File: config.mk
export PLATFORM = ihp-sg13g2
export DESIGN_NAME = hex_disp_sched
export DESIGN_NICKNAME = d
export VERILOG_FILES = /design/src/rtl/hex_disp_pkg.sv /design/src/rtl/hex_disp_sched_ms_tick_gen.sv /design/src/rtl/hex_disp_sched.sv
export SDC_FILE = /design/constraint.sdc
export NUM_CORES = 1
export LEC_CHECK = 0
export BUFFER_PORTS_ARGS = -buffer_cell sg13g2_buf_2
export CAP_MARGIN = 30
export CORE_MARGIN = 24
export CORE_UTILIZATION = 55
export CTS_CLUSTER_DIAMETER = 100
export DETAILED_ROUTE_END_ITERATION = 8
export PLACE_DENSITY = 0.77
export SLEW_MARGIN = 10
export SYNTH_ARGS = -nofsm -noshare
export SYNTH_HDL_FRONTEND = slang
export SYNTH_SLANG_ARGS = --single-unit
File: constraint.sdc
create_clock -name clk -period 1.8 [get_ports clk]
set_input_delay 0 -clock clk [delete_from_list [all_inputs] [get_ports clk]]
set_output_delay 0 -clock clk [all_outputs]
set_load 0.005 [all_outputs]
File: src/rtl/hex_disp_pkg.sv
// Shared types and helpers for the two-digit display scheduler.
package hex_disp_pkg;

  typedef enum logic [1:0] {
    IDLE  = 2'd0,
    MSG   = 2'd1,
    BLANK = 2'd2
  } state_e;

  localparam logic [7:0] DISP_MAX = 8'd99;

  typedef struct packed {
    logic [7:0] value;
    logic       err;
  } msg_t;

  function automatic int unsigned cycles_per_ms(input int unsigned clk_hz);
    return clk_hz / 1000;
  endfunction

  function automatic logic [7:0] clamp99(input logic [7:0] v);
    return (v > DISP_MAX) ? DISP_MAX : v;
  endfunction

endpackage

File: src/rtl/hex_disp_sched_ms_tick_gen.sv
// Millisecond prescaler: counts 0..CLK_HZ/1000-1, pulses tick_o at the top,
// and restarts from 0 whenever clr_i is high.
module ms_tick_gen
  import hex_disp_pkg::*;
#(
  parameter int unsigned CLK_HZ = 50_000_000
) (
  input  logic clk,
  input  logic rst,
  input  logic clr_i,
  output logic tick_o
);

  localparam int unsigned CPM = cycles_per_ms(CLK_HZ);
  localparam int unsigned PW  = $clog2(CPM);

  logic [PW-1:0] cnt_q, cnt_d;

  assign tick_o = (cnt_q == PW'(CPM - 1));

  always_comb begin
    cnt_d = cnt_q + PW'(1);
    if (clr_i || tick_o) begin
      cnt_d = '0;
    end
  end

  always_ff @(posedge clk) begin
    if (rst) begin
      cnt_q <= '0;
    end else begin
      cnt_q <= cnt_d;
    end
  end

endmodule

File: src/rtl/hex_disp_sched.sv
// Display scheduler: arbitrates live value vs timed messages with a depth-1
// pending slot. Define HEX_BLINK_EN to blink error messages.
module hex_disp_sched
  import hex_disp_pkg::*;
#(
  parameter int unsigned CLK_HZ   = 50_000_000,
  parameter int unsigned HOLD_MS  = 1000,
  parameter int unsigned BLANK_MS = 100,
  parameter int unsigned BLINK_MS = 250
) (
  input  logic       clk,
  input  logic       rst,
  input  logic [7:0] live_value,
  input  logic       live_valid,
  input  logic       msg_req,
  input  logic [7:0] msg_value,
  input  logic       msg_err,
  output logic       msg_busy,
  output logic       msg_drop,
  output logic [7:0] disp_value,
  output logic       disp_error,
  output logic       disp_none
);

  localparam int unsigned MS_MAX = (HOLD_MS > BLANK_MS) ? HOLD_MS : BLANK_MS;
  localparam int unsigned MSW    = $clog2(MS_MAX + 1);

  state_e         state_q, state_d;
  msg_t           cur_q, cur_d;
  msg_t           pend_q, pend_d;
  msg_t           req_msg;
  logic           pend_vld_q, pend_vld_d;
  logic [MSW-1:0] ms_q, ms_d;
  logic           restart, clr, tick;
  logic           hold_done, blank_done;
  logic           phase;

  logic [7:0]     disp_value_q, disp_value_d;
  logic           disp_error_q, disp_error_d;
  logic           disp_none_q, disp_none_d;
  logic           busy_q, busy_d;
  logic           drop_q, drop_d;

  ms_tick_gen #(.CLK_HZ(CLK_HZ)) u_tick (
    .clk   (clk),
    .rst   (rst),
    .clr_i (clr),
    .tick_o(tick)
  );

  assign req_msg.value = clamp99(msg_value);
  assign req_msg.err   = msg_err;
  assign hold_done     = tick && (ms_q == MSW'(HOLD_MS - 1));
  assign blank_done    = tick && (ms_q == MSW'(BLANK_MS - 1));

  always_comb begin
    state_d    = state_q;
    cur_d      = cur_q;
    pend_d     = pend_q;
    pend_vld_d = pend_vld_q;
    restart    = 1'b0;
    drop_d     = 1'b0;
    unique case (state_q)
      IDLE: begin
        if (msg_req) begin
          state_d = MSG;
          cur_d   = req_msg;
        end else if (pend_vld_q) begin
          state_d    = MSG;
          cur_d      = pend_q;
          pend_vld_d = 1'b0;
        end
      end
      MSG: begin
        if (msg_req && msg_err && !cur_q.err) begin
          cur_d   = req_msg;
          restart = 1'b1;
        end else begin
          if (msg_req) begin
            pend_d     = req_msg;
            pend_vld_d = 1'b1;
            drop_d     = pend_vld_q;
          end
          if (hold_done) begin
            state_d = pend_vld_d ? BLANK : IDLE;
          end
        end
      end
      BLANK: begin
        // A request landing on the last blank cycle overwrites the slot first,
        // so it is the one promoted into MSG.
        if (msg_req) begin
          pend_d     = req_msg;
          pend_vld_d = 1'b1;
          drop_d     = pend_vld_q;
        end
        if (blank_done) begin
          state_d    = MSG;
          cur_d      = pend_d;
          pend_vld_d = 1'b0;
        end
      end
      default: state_d = IDLE;
    endcase
  end

  assign clr = restart || (state_d != state_q);

  always_comb begin
    ms_d = ms_q;
    if (clr || (state_q == IDLE)) begin
      ms_d = '0;
    end else if (tick) begin
      ms_d = ms_q + MSW'(1);
    end
  end

`ifdef HEX_BLINK_EN
  localparam int unsigned BLW = $clog2(BLINK_MS + 1);

  logic [BLW-1:0] bl_q, bl_d;
  logic           blink_q, blink_d;

  always_comb begin
    bl_d    = bl_q;
    blink_d = blink_q;
    if (clr) begin
      bl_d    = '0;
      blink_d = 1'b0;
    end else if (tick) begin
      if (bl_q == BLW'(BLINK_MS - 1)) begin
        bl_d    = '0;
        blink_d = !blink_q;
      end else begin
        bl_d = bl_q + BLW'(1);
      end
    end
  end

  always_ff @(posedge clk) begin
    if (rst) begin
      bl_q    <= '0;
      blink_q <= 1'b0;
    end else begin
      bl_q    <= bl_d;
      blink_q <= blink_d;
    end
  end

  assign phase = blink_d;
`else
  assign phase = 1'b0;
`endif

  // Outputs are decoded from next-state so the display moves on the same edge.
  always_comb begin
    disp_value_d = '0;
    disp_error_d = 1'b0;
    disp_none_d  = 1'b1;
    unique case (state_d)
      IDLE: begin
        disp_value_d = clamp99(live_value);
        disp_none_d  = !live_valid;
      end
      MSG: begin
        disp_value_d = cur_d.err ? 8'd0 : cur_d.value;
        disp_error_d = cur_d.err;
        disp_none_d  = cur_d.err && phase;
      end
      default: begin
        disp_none_d = 1'b1;
      end
    endcase
    busy_d = (state_d != IDLE) || pend_vld_d;
  end

  always_ff @(posedge clk) begin
    if (rst) begin
      state_q      <= IDLE;
      cur_q        <= '0;
      pend_q       <= '0;
      pend_vld_q   <= 1'b0;
      ms_q         <= '0;
      disp_value_q <= '0;
      disp_error_q <= 1'b0;
      disp_none_q  <= 1'b1;
      busy_q       <= 1'b0;
      drop_q       <= 1'b0;
    end else begin
      state_q      <= state_d;
      cur_q        <= cur_d;
      pend_q       <= pend_d;
      pend_vld_q   <= pend_vld_d;
      ms_q         <= ms_d;
      disp_value_q <= disp_value_d;
      disp_error_q <= disp_error_d;
      disp_none_q  <= disp_none_d;
      busy_q       <= busy_d;
      drop_q       <= drop_d;
    end
  end

  assign disp_value = disp_value_q;
  assign disp_error = disp_error_q;
  assign disp_none  = disp_none_q;
  assign msg_busy   = busy_q;
  assign msg_drop   = drop_q;

endmodule

==> reports/metrics.csv, run 1 <==
stage,metric,value,unit
outcome,run status,finished with violations,
outcome,failing checks,max-fanout violations,
cts,Max Buffers Root-to-Sink,2,
worst_hold_path,hold crit path type,input port to flip-flop,
global_routing,largest net degree at the start of global routing,17,
global_routing,initial antenna violation count,0,
worst_setup_path,Buf/Inv on CP,0,
layout,Final Util,0.7178,
synth,Synth Instances,363,
layout,share of layout cells above drive strength 1,0.1051,
worst_setup_path,critical path cell sequence,and4_1 -> and3_2 -> nand4_1 -> or2_1 -> a221oi_1 -> nand2_2 -> o21ai_1,
drt,TritonRoute pass-1 iters,4,
synth,Post-synth top flop,dfrbpq_1,
synth,ranking of synthesized cells by area,"dfrbpq_1 50%, nor2_1 7.9%, nand2_1 4.3%",
placed_design,IO Port Bufs,32,
drt,via density per instance,5.743,
drt,DRC violations left,0,
floorplanning,tap cell count,0,
synth,Synth top area share,0.4981,
floorplanning,core area,10050,um^2
global_routing,first-pass GRT wire length,17.19,mm
drt,post-route ant nets,0,
timing,Setup TNS Final,0,ns
timing,clock skew,0.005364,ns
placed_design,gp weighted congestion,0.4921,
worst_setup_path,crit-path max cell delay,0.25,ns
timing,setup repair after global routing missed its margin,no,
synth,register area share after synthesis,0.4981,
synth,largest area contributor in the netlist,dfrbpq_1,
worst_setup_path,CP startpoint kind,flip-flop,
cts,CTS Sinks,59,
power,LEAKAGE,215.6,nW
power,Worst VDD drop,3705,uV
drt,drt wl/cell,21.17,um
cts,Worst-Skew Late Latency,0.34,ns
timing,fin crit period,1.669,ns
power,PD cells,435.9,nW/um^2
worst_setup_path,crit-path leading delay family,simple AND/OR/NAND/NOR gates,
power,overall power,3.144,mW
drt,Metal2 Wirelength,5.696,mm
timing,final hold vios,0,
floorplanning,Die Y,150.7,um
timing,max-fanout violation count,1,
worst_setup_path,crit path DAT,1.86,ns
timing,relative slew slack,0.8575,
cts,Num CTS Buffers,17,
layout,antenna diode count,0,
floorplanning,initial core utilization,0.5775,
cts,CTS tree,done,
drt,via count,2843,
floorplanning,Ports,33,
cts,htree depth,4,
synth,"Distinct cells, synth",32,
floorplanning,Die Width,150.7,um
worst_setup_path,Worst path slowest cell,a221oi_1,
timing,final setup vio count,0,
layout,Fill cells,473,
global_routing,vias in the first global route,2798,
synth,most common cell in the netlist,nor2_1,
layout,synth-to-layout area growth,24.30,%
worst_setup_path,Worst setup EP type,flip-flop,
floorplanning,Std-Cell Rows,26,
cts,setup bufs post-CTS,0,
global_routing,GRT Overall Usage,0.06861,
placed_design,Placed Cells,456,
run,max cap viols,0,
timing,hold_ws,0.01037,ns
drt,Metal4 routed WL,667,um
timing,FMAX,599.0,MHz
worst_setup_path,WP data required,1.99,ns
synth,"top cells by count, synth","63 x nor2_1, 59 x dfrbpq_1, 34 x nand2_1, 24 x a21oi_1, 17 x o21ai_1",
synth,syn avg cell area,15.98,um^2
timing,Slew @ Worst Pin,0.3574,ns
synth,Synth Cell Area,5802,um^2
timing,Pins Over Slew Limit,0,
placed_design,DPL Wire Length,7.788,mm
drt,Metal3 WL,4.087,mm
drt,DR iter-0 viols,255,
global_routing,remaining global-route overflow,0,
worst_setup_path,Critical Setup Path Class,flip-flop to flip-flop,
drt,Routed WL,10.48,mm
floorplanning,die area,22710,um^2
cts,CTS Root Cell,buf_4,
cts,"Reg clk slew, reported paths",0.03,ns
synth,Yosys warnings,1,
timing,Final period util,0.9275,
synth,#FFs+latches synth,59,
layout,"Cell Count, Final, Fillers Out",495,
layout,fin nets,513,
worst_setup_path,crit path max fanout,6,
-- cells by family (layout without fill, tap and decap cells) --
family / after synthesis / count (layout) / share of synthesized area
AO/OA/AOI/OAI: 55 / 55 / 0.09692
multiplexers: 7 / 7 / 0.02189
other: 1 / 59 / 0.001251
flip-flops: 59 / 59 / 0.4981
buffers and inverters: 25 / 99 / 0.03221
AND/OR/NAND/NOR: 191 / 191 / 0.2871
XOR/XNOR: 25 / 25 / 0.06254
-- worst register-to-register path, stage by stage (launching register included) --
cell and delay, ns:
dfrbpq_1 0.22, and4_1 0.24, and3_2 0.18, nand4_1 0.17, or2_1 0.16, a221oi_1 0.25, nand2_2 0.17, o21ai_1 0.13
-- metrics by stage --
stage | worst slack [ns] | area, um^2
after CTS | 0.1125 | 7212
after global placement | 0.1750 | 6516
after floorplan | 0.3415 | 6223
final | 0.1305 | 7212
after global routing | 0.007208 | 7212
after detailed placement | 0.1255 | 6516
-- placed cells by master (no fill, tap or decap), types with 2 or more instances in the layout --
cell type and n:
a21oi_1 24, buf_8 16, nor2_1 63, nor2b_1 9
nand3b_1 2, a22oi_1 2, nor4_1 4, and2_1 15
nand4_1 12, or4_1 3, or2_1 6, nand3_1 8
inv_1 13, a21o_1 3, buf_2 32, xor2_1 10
o21ai_1 17, tiehi 59, a221oi_1 9, xnor2_1 15
and3_1 3, buf_1 20, dlygate4sd3_1 17, and4_1 4
nor3_1 10, nand2b_1 12, mux2_1 7, or3_1 3
nand2_1 34, dfrbpq_1 59
-- flip-flops by register name, summed over array words and instances, names as in the netlist --
register / count
disp_error: 1
msg_drop: 1
u_tick.cnt_q: 16
disp_value: 8
pend_q: 9
cur_q: 9
ms_q: 10
disp_none: 1
state_q: 2
msg_busy: 1
pend_vld_q: 1
-- power by group --
part	total, mW	internal [mW]	switching, mW
logic	0.230	0.103	0.127
clock network	1.06	0.677	0.384
registers	1.85	1.83	0.0186
-- final timing paths --
check / startpoint / endpoint / slack, ns / cells after the start
max: u_tick.cnt_q[0]$_SDFF_PP0_ / disp_value[3]$_SDFF_PP0_ / 0.13 / 7
min: msg_value[5] / pend_q[6]$_SDFFE_PP0P_ / 0.01 / 4
max reg2reg: u_tick.cnt_q[0]$_SDFF_PP0_ / disp_value[3]$_SDFF_PP0_ / 0.13 / 7
min reg2reg: pend_q[8]$_SDFFE_PP0P_ / pend_q[8]$_SDFFE_PP0P_ / 0.28 / 1
-- what timing repair did --
action                                  CTS  global route
hold buffers                             17             0
gates resized for setup                   0             0
endpoints found under the setup margin    0             2
endpoints found under the hold margin    14             0
-- per-layer routing --
| layer | global-route usage | part of all wire |
|---|---|---|
| Metal5 | 0 | 0.0028 |
| Metal4 | 0.004735 | 0.064 |
| Metal3 | 0.09302 | 0.39 |
| Metal2 | 0.1888 | 0.54 |
-- layout make-up --
cell class | count | area [um^2] | area share
tie | 59 | 428.2 | 0.05937
clock inverter | 5 | 27.22 | 0.003774
inverter | 8 | 43.55 | 0.006038
multi-input combinational | 278 | 2718 | 0.3769
sequential | 59 | 2890 | 0.4008
clock buffer | 17 | 391.9 | 0.05434
timing repair buffer | 69 | 713.1 | 0.09887
Note: power is estimated with default switching activity, not from simulation.
==> run 2, diff against run 1 <==
--- a/config.mk
+++ b/config.mk
@@ -11,7 +11,9 @@
 export CORE_UTILIZATION = 55
 export CTS_CLUSTER_DIAMETER = 100
 export DETAILED_ROUTE_END_ITERATION = 8
+export GPL_ROUTABILITY_DRIVEN = 1
 export PLACE_DENSITY = 0.77
+export RECOVER_POWER = 100
 export SLEW_MARGIN = 10
 export SYNTH_ARGS = -nofsm -noshare
 export SYNTH_HDL_FRONTEND = slang
==> run 2 against run 1 <==
Effect of this change: the run still ends with max-fanout violations unresolved; clock power barely moved; via count fell by 0.49%; global-route usage did not move; critical path type unchanged; worst setup slack barely moved.
==> reports/metrics.csv, run 2 (same netlist as run 1, synthesis figures left out) <==
stage,metric,value,unit
worst_setup_path,Critical Setup Path Class,flip-flop to flip-flop,
drt,post-route ant nets,0,
floorplanning,core area,10050,um^2
cts,CTS Sinks,59,
floorplanning,Die Width,150.7,um
cts,Max Buffers Root-to-Sink,2,
power,LEAKAGE,214.9,nW
drt,TritonRoute pass-1 iters,4,
floorplanning,Ports,33,
worst_setup_path,Worst setup EP type,flip-flop,
timing,final setup vio count,0,
floorplanning,Std-Cell Rows,26,
layout,Largest register FFs,16,
worst_hold_path,hold crit path type,input port to flip-flop,
timing,Pins Over Slew Limit,0,
timing,setup ws final,0.1302,ns
timing,relative slew slack,0.8571,
placed_design,IO Port Bufs,32,
layout,top flop regs,"u_tick.cnt_q (16), ms_q (10)",
global_routing,first-pass GRT wire length,17.19,mm
drt,DR iter-0 viols,246,
drt,Routed WL,10.45,mm
layout,fin nets,513,
timing,Setup TNS Final,0,ns
drt,DRC violations left,0,
floorplanning,Die Y,150.7,um
timing,hold_ws,0.01447,ns
cts,CTS Root Cell,buf_4,
layout,Top reg by flops,u_tick.cnt_q,
placed_design,DPL Wire Length,7.788,mm
outcome,failing checks,max-fanout violations,
cts,htree depth,4,
power,PD cells,436.3,nW/um^2
timing,final hold vios,0,
cts,"Reg clk slew, reported paths",0.03,ns
layout,antenna diode count,0,
global_routing,vias in the first global route,2798,
cts,Num CTS Buffers,17,
global_routing,GRT Overall Usage,0.06861,
timing,fin crit period,1.670,ns
global_routing,remaining global-route overflow,0,
drt,drt wl/cell,21.11,um
global_routing,largest net degree at the start of global routing,17,
layout,most frequent cells in the layout,"63 x nor2_1, 59 x dfrbpq_1, 59 x tiehi, 34 x nand2_1, 32 x buf_1",
worst_setup_path,WP data required,1.99,ns
placed_design,pre-CTS setup slack,0.1255,ns
floorplanning,tap cell count,0,
timing,max-fanout violation count,1,
cts,Worst-Skew Late Latency,0.33,ns
layout,"most common cell after layout, fill and taps aside",nor2_1,
drt,via density per instance,5.715,
timing,FMAX,598.9,MHz
cts,CTS tree,done,
timing,clock skew,0.002756,ns
placed_design,gp weighted congestion,0.4921,
floorplanning,die area,22710,um^2
timing,Final period util,0.9277,
cts,setup bufs post-CTS,0,
outcome,run status,finished with violations,
cts,cts repair resizes,0,
timing,Slew @ Worst Pin,0.3584,ns
worst_setup_path,crit path DAT,1.86,ns
timing,setup repair after global routing missed its margin,no,
floorplanning,initial core utilization,0.5775,
layout,synth-to-layout area growth,23.92,%
layout,Fill cells,481,
worst_setup_path,CP startpoint kind,flip-flop,
run,max cap viols,0,
layout,share of layout cells above drive strength 1,0.07879,
power,Worst VDD drop,3707,uV
drt,via count,2829,
worst_setup_path,crit path max fanout,6,
global_routing,initial antenna violation count,0,
[run 2: changes by cell type in the layout (fill, tap and decap cells not counted)]
cell    previous run  this run
buf_2             32        20
and3_2             1         0
buf_1             20        32
and3_1             3         4
[run 2: metal layers]
layer,GRT usage,routed length [um]
Metal3,0.09302,4075
Metal2,0.1888,5709
Metal5,0,25
Metal4,0.004735,640
[run 2: worst max-delay path, cell delays in order (launching register included)]
cell,delay [ns]
dfrbpq_1,0.22
and4_1,0.24
and3_1,0.17
nand4_1,0.18
or2_1,0.16
a221oi_1,0.25
nand2_2,0.17
o21ai_1,0.13
[run 2: layout make-up]
cell class / count / area, um^2 / share of cell area
Timing Repair Buffer: 69 / 691.3 / 0.09614
Clock buffer: 17 / 391.9 / 0.05450
Multi-Input combinational cell: 278 / 2718 / 0.3780
Clock inverter: 5 / 27.22 / 0.003785
Tie cell: 59 / 428.2 / 0.05955
Sequential cell: 59 / 2890 / 0.4020
Inverter: 8 / 43.55 / 0.006056
[run 2: where the power goes]
| part | internal [mW] | switching (mW) |
|---|---|---|
| clock network | 0.677 | 0.383 |
| logic | 0.0991 | 0.126 |
| registers | 1.83 | 0.0181 |
[run 2: final timing paths]
kind,cells after the start,endpoint,slack [ns],startpoint
max,7,disp_value[3]$_SDFF_PP0_,0.13,u_tick.cnt_q[0]$_SDFF_PP0_
min,4,pend_q[7]$_SDFFE_PP0P_,0.01,msg_value[7]
max reg2reg,7,disp_value[3]$_SDFF_PP0_,0.13,u_tick.cnt_q[0]$_SDFF_PP0_
min reg2reg,1,pend_q[8]$_SDFFE_PP0P_,0.29,pend_q[8]$_SDFFE_PP0P_
[run 2: repair_timing]
action / in CTS / in global routing
hold buffers: 17 / 0
endpoints found under the setup margin: 0 / 2
hold endpoints to repair: 14 / 0
[run 2: stage by stage]
| stage | cells | cell area, um^2 | util | power, mW |
|---|---|---|---|---|
| floorplan | 421 | 6223 | - | 1.998 |
| detailed placement | 456 | 6516 | 0.6484 | 2.072 |
| global route | 495 | 7190 | 0.7156 | 3.262 |
| finish | 495 | 7190 | 0.7156 | 3.137 |
| CTS | 495 | 7212 | 0.7178 | 3.163 |
| global placement | 456 | 6516 | 0.6484 | 2.068 |
==> run 3, diff against run 2 <==
--- a/config.mk
+++ b/config.mk
@@ -12,6 +12,7 @@
 export CTS_CLUSTER_DIAMETER = 100
 export DETAILED_ROUTE_END_ITERATION = 8
 export GPL_ROUTABILITY_DRIVEN = 1
+export MAX_ROUTING_LAYER = Metal4
 export PLACE_DENSITY = 0.77
 export RECOVER_POWER = 100
 export SLEW_MARGIN = 10
==> run 3 against run 2 <==
Effect of this change: the run still ends with max-fanout violations unresolved; utilization unchanged; final cell count stayed put; die area unchanged; sequential power about the same; total power is 0.11% higher; non-clock buffer count unchanged; critical endpoint unchanged; largest cell class unchanged; highest routed layer is now Metal4.
==> reports/metrics.csv, run 3 (same netlist as run 1, synthesis figures left out) <==
stage,metric,value,unit
cts,htree depth,4,
timing,Pins Over Slew Limit,0,
global_routing,GRT Overall Usage,0.09498,
drt,DRC violations left,0,
timing,setup ws final,0.1204,ns
worst_setup_path,critical path cell sequence,and4_1 -> and3_1 -> nand4_1 -> or2_1 -> a221oi_1 -> nand2_2 -> o21ai_1,
timing,final hold vios,0,
cts,cts repair resizes,0,
worst_setup_path,WP data required,2.00,ns
placed_design,IO Port Bufs,32,
timing,fin crit period,1.680,ns
timing,max-fanout violation count,1,
placed_design,gp weighted congestion,0.6085,
worst_setup_path,crit-path leading delay family,simple AND/OR/NAND/NOR gates,
floorplanning,Die Width,150.7,um
floorplanning,tap cell count,0,
layout,fin nets,513,
global_routing,first-pass GRT wire length,17.17,mm
power,LEAKAGE,214.9,nW
floorplanning,initial core utilization,0.5775,
timing,clock skew,0.002353,ns
layout,top flop regs,"u_tick.cnt_q (16), ms_q (10)",
layout,Top reg by flops,u_tick.cnt_q,
floorplanning,Std-Cell Rows,26,
power,Worst VDD drop,3720,uV
timing,relative slew slack,0.8576,
timing,Setup TNS Final,0,ns
global_routing,largest net degree at the start of global routing,17,
drt,drt wl/cell,21.22,um
placed_design,DP Area,6516,um^2
worst_setup_path,crit-path max cell delay,0.26,ns
run,max cap viols,0,
timing,FMAX,595.4,MHz
timing,Final period util,0.9331,
layout,Fill cells,481,
worst_hold_path,hold crit path type,input port to flip-flop,
cts,"Reg clk slew, reported paths",0.03,ns
placed_design,DPL Wire Length,7.788,mm
worst_setup_path,Buf/Inv on CP,0,
layout,area of the multi-input gates,2718,um^2
global_routing,initial antenna violation count,0,
placed_design,pre-CTS setup slack,0.1255,ns
worst_setup_path,Critical Setup Path Class,flip-flop to flip-flop,
layout,most frequent cells in the layout,"63 x nor2_1, 59 x dfrbpq_1, 59 x tiehi, 34 x nand2_1, 32 x buf_1",
drt,via count,2845,
layout,design area,7190,um^2
floorplanning,Ports,33,
layout,synth-to-layout area growth,23.92,%
cts,Worst-Skew Late Latency,0.34,ns
outcome,run status,finished with violations,
drt,TritonRoute pass-1 iters,4,
cts,Max Buffers Root-to-Sink,2,
cts,CTS Root Cell,buf_4,
layout,Largest register FFs,16,
worst_setup_path,crit path DAT,1.88,ns
cts,setup bufs post-CTS,0,
layout,"most common cell after layout, fill and taps aside",nor2_1,
worst_setup_path,Worst setup EP type,flip-flop,
global_routing,remaining global-route overflow,0,
drt,post-route ant nets,0,
floorplanning,die area,22710,um^2
drt,Routed WL,10.51,mm
outcome,failing checks,max-fanout violations,
floorplanning,core area,10050,um^2
layout,share of layout cells above drive strength 1,0.07879,
timing,final setup vio count,0,
global_routing,vias in the first global route,2835,
drt,DR iter-0 viols,253,
cts,CTS Sinks,59,
layout,FF/Latch Area,2890,um^2
cts,CTS tree,done,
timing,Slew @ Worst Pin,0.3571,ns
timing,setup repair after global routing missed its margin,no,
floorplanning,Die Y,150.7,um
layout,antenna diode count,0,
worst_setup_path,Worst path slowest cell,a221oi_1,
worst_setup_path,crit path max fanout,6,
drt,via density per instance,5.747,
worst_setup_path,CP startpoint kind,flip-flop,
power,PD cells,436.8,nW/um^2
cts,Num CTS Buffers,17,
[run 3: cell counts in the layout (fill, tap and decap cells not counted)]
No cell type changed its count.
[run 3: routing by layer]
layer	vias up	GRT usage	wire length, um
Metal1	1492	-	-
Metal2	1241	0.1865	5794
Metal3	112	0.09413	4086
Metal4	0	0.004530	624
Metal5	-	-	0
[run 3: power breakdown]
part           switching [mW]  internal, mW
Clock                   0.385         0.677
Sequential             0.0185          1.83
Combinational           0.127        0.0991
Total                   0.531          2.61
[run 3: path summary, 6_finish.rpt]
check                                           endpoint  depth (start not counted)                  startpoint  slack (ns)
worst max-delay path            disp_value[3]$_SDFF_PP0_                          7  u_tick.cnt_q[0]$_SDFF_PP0_        0.12
worst min-delay path              pend_q[6]$_SDFFE_PP0P_                          4                msg_value[5]       0.009
worst max register to register  disp_value[3]$_SDFF_PP0_                          7  u_tick.cnt_q[0]$_SDFF_PP0_        0.12
worst min register to register    pend_q[8]$_SDFFE_PP0P_                          1      pend_q[8]$_SDFFE_PP0P_        0.29
[run 3: timing repair]
| item | in CTS | in global routing |
|---|---|---|
| endpoints found under the setup margin | 0 | 2 |
| endpoints found under the hold margin | 14 | 0 |
| hold buffers | 17 | 0 |
[run 3: worst min-delay path: stages]
cell,delay (ns)
buf_2,0.06
or2_1,0.14
nor2_1,0.07
nor3_1,0.04
[run 3: area by class of cell]
| class | count | share of cell area |
|---|---|---|
| sequential | 59 | 0.4020 |
| multi-input combinational | 278 | 0.3780 |
| timing repair buffer | 69 | 0.09614 |
| tie | 59 | 0.05955 |
| clock buffer | 17 | 0.05450 |
| inverter | 8 | 0.006056 |
| clock inverter | 5 | 0.003785 |
[run 3: per-stage QoR]
stage | utilization | power (mW) | cells | hold slack (ns)
after floorplan | - | 1.998 | 421 | 0.08144
after global routing | 0.7156 | 3.261 | 495 | 0.001699
after CTS | 0.7178 | 3.163 | 495 | 0.0009604
after global placement | 0.6484 | 2.068 | 456 | 0.1442
after detailed placement | 0.6484 | 2.072 | 456 | 0.1500
final | 0.7156 | 3.141 | 495 | 0.009179
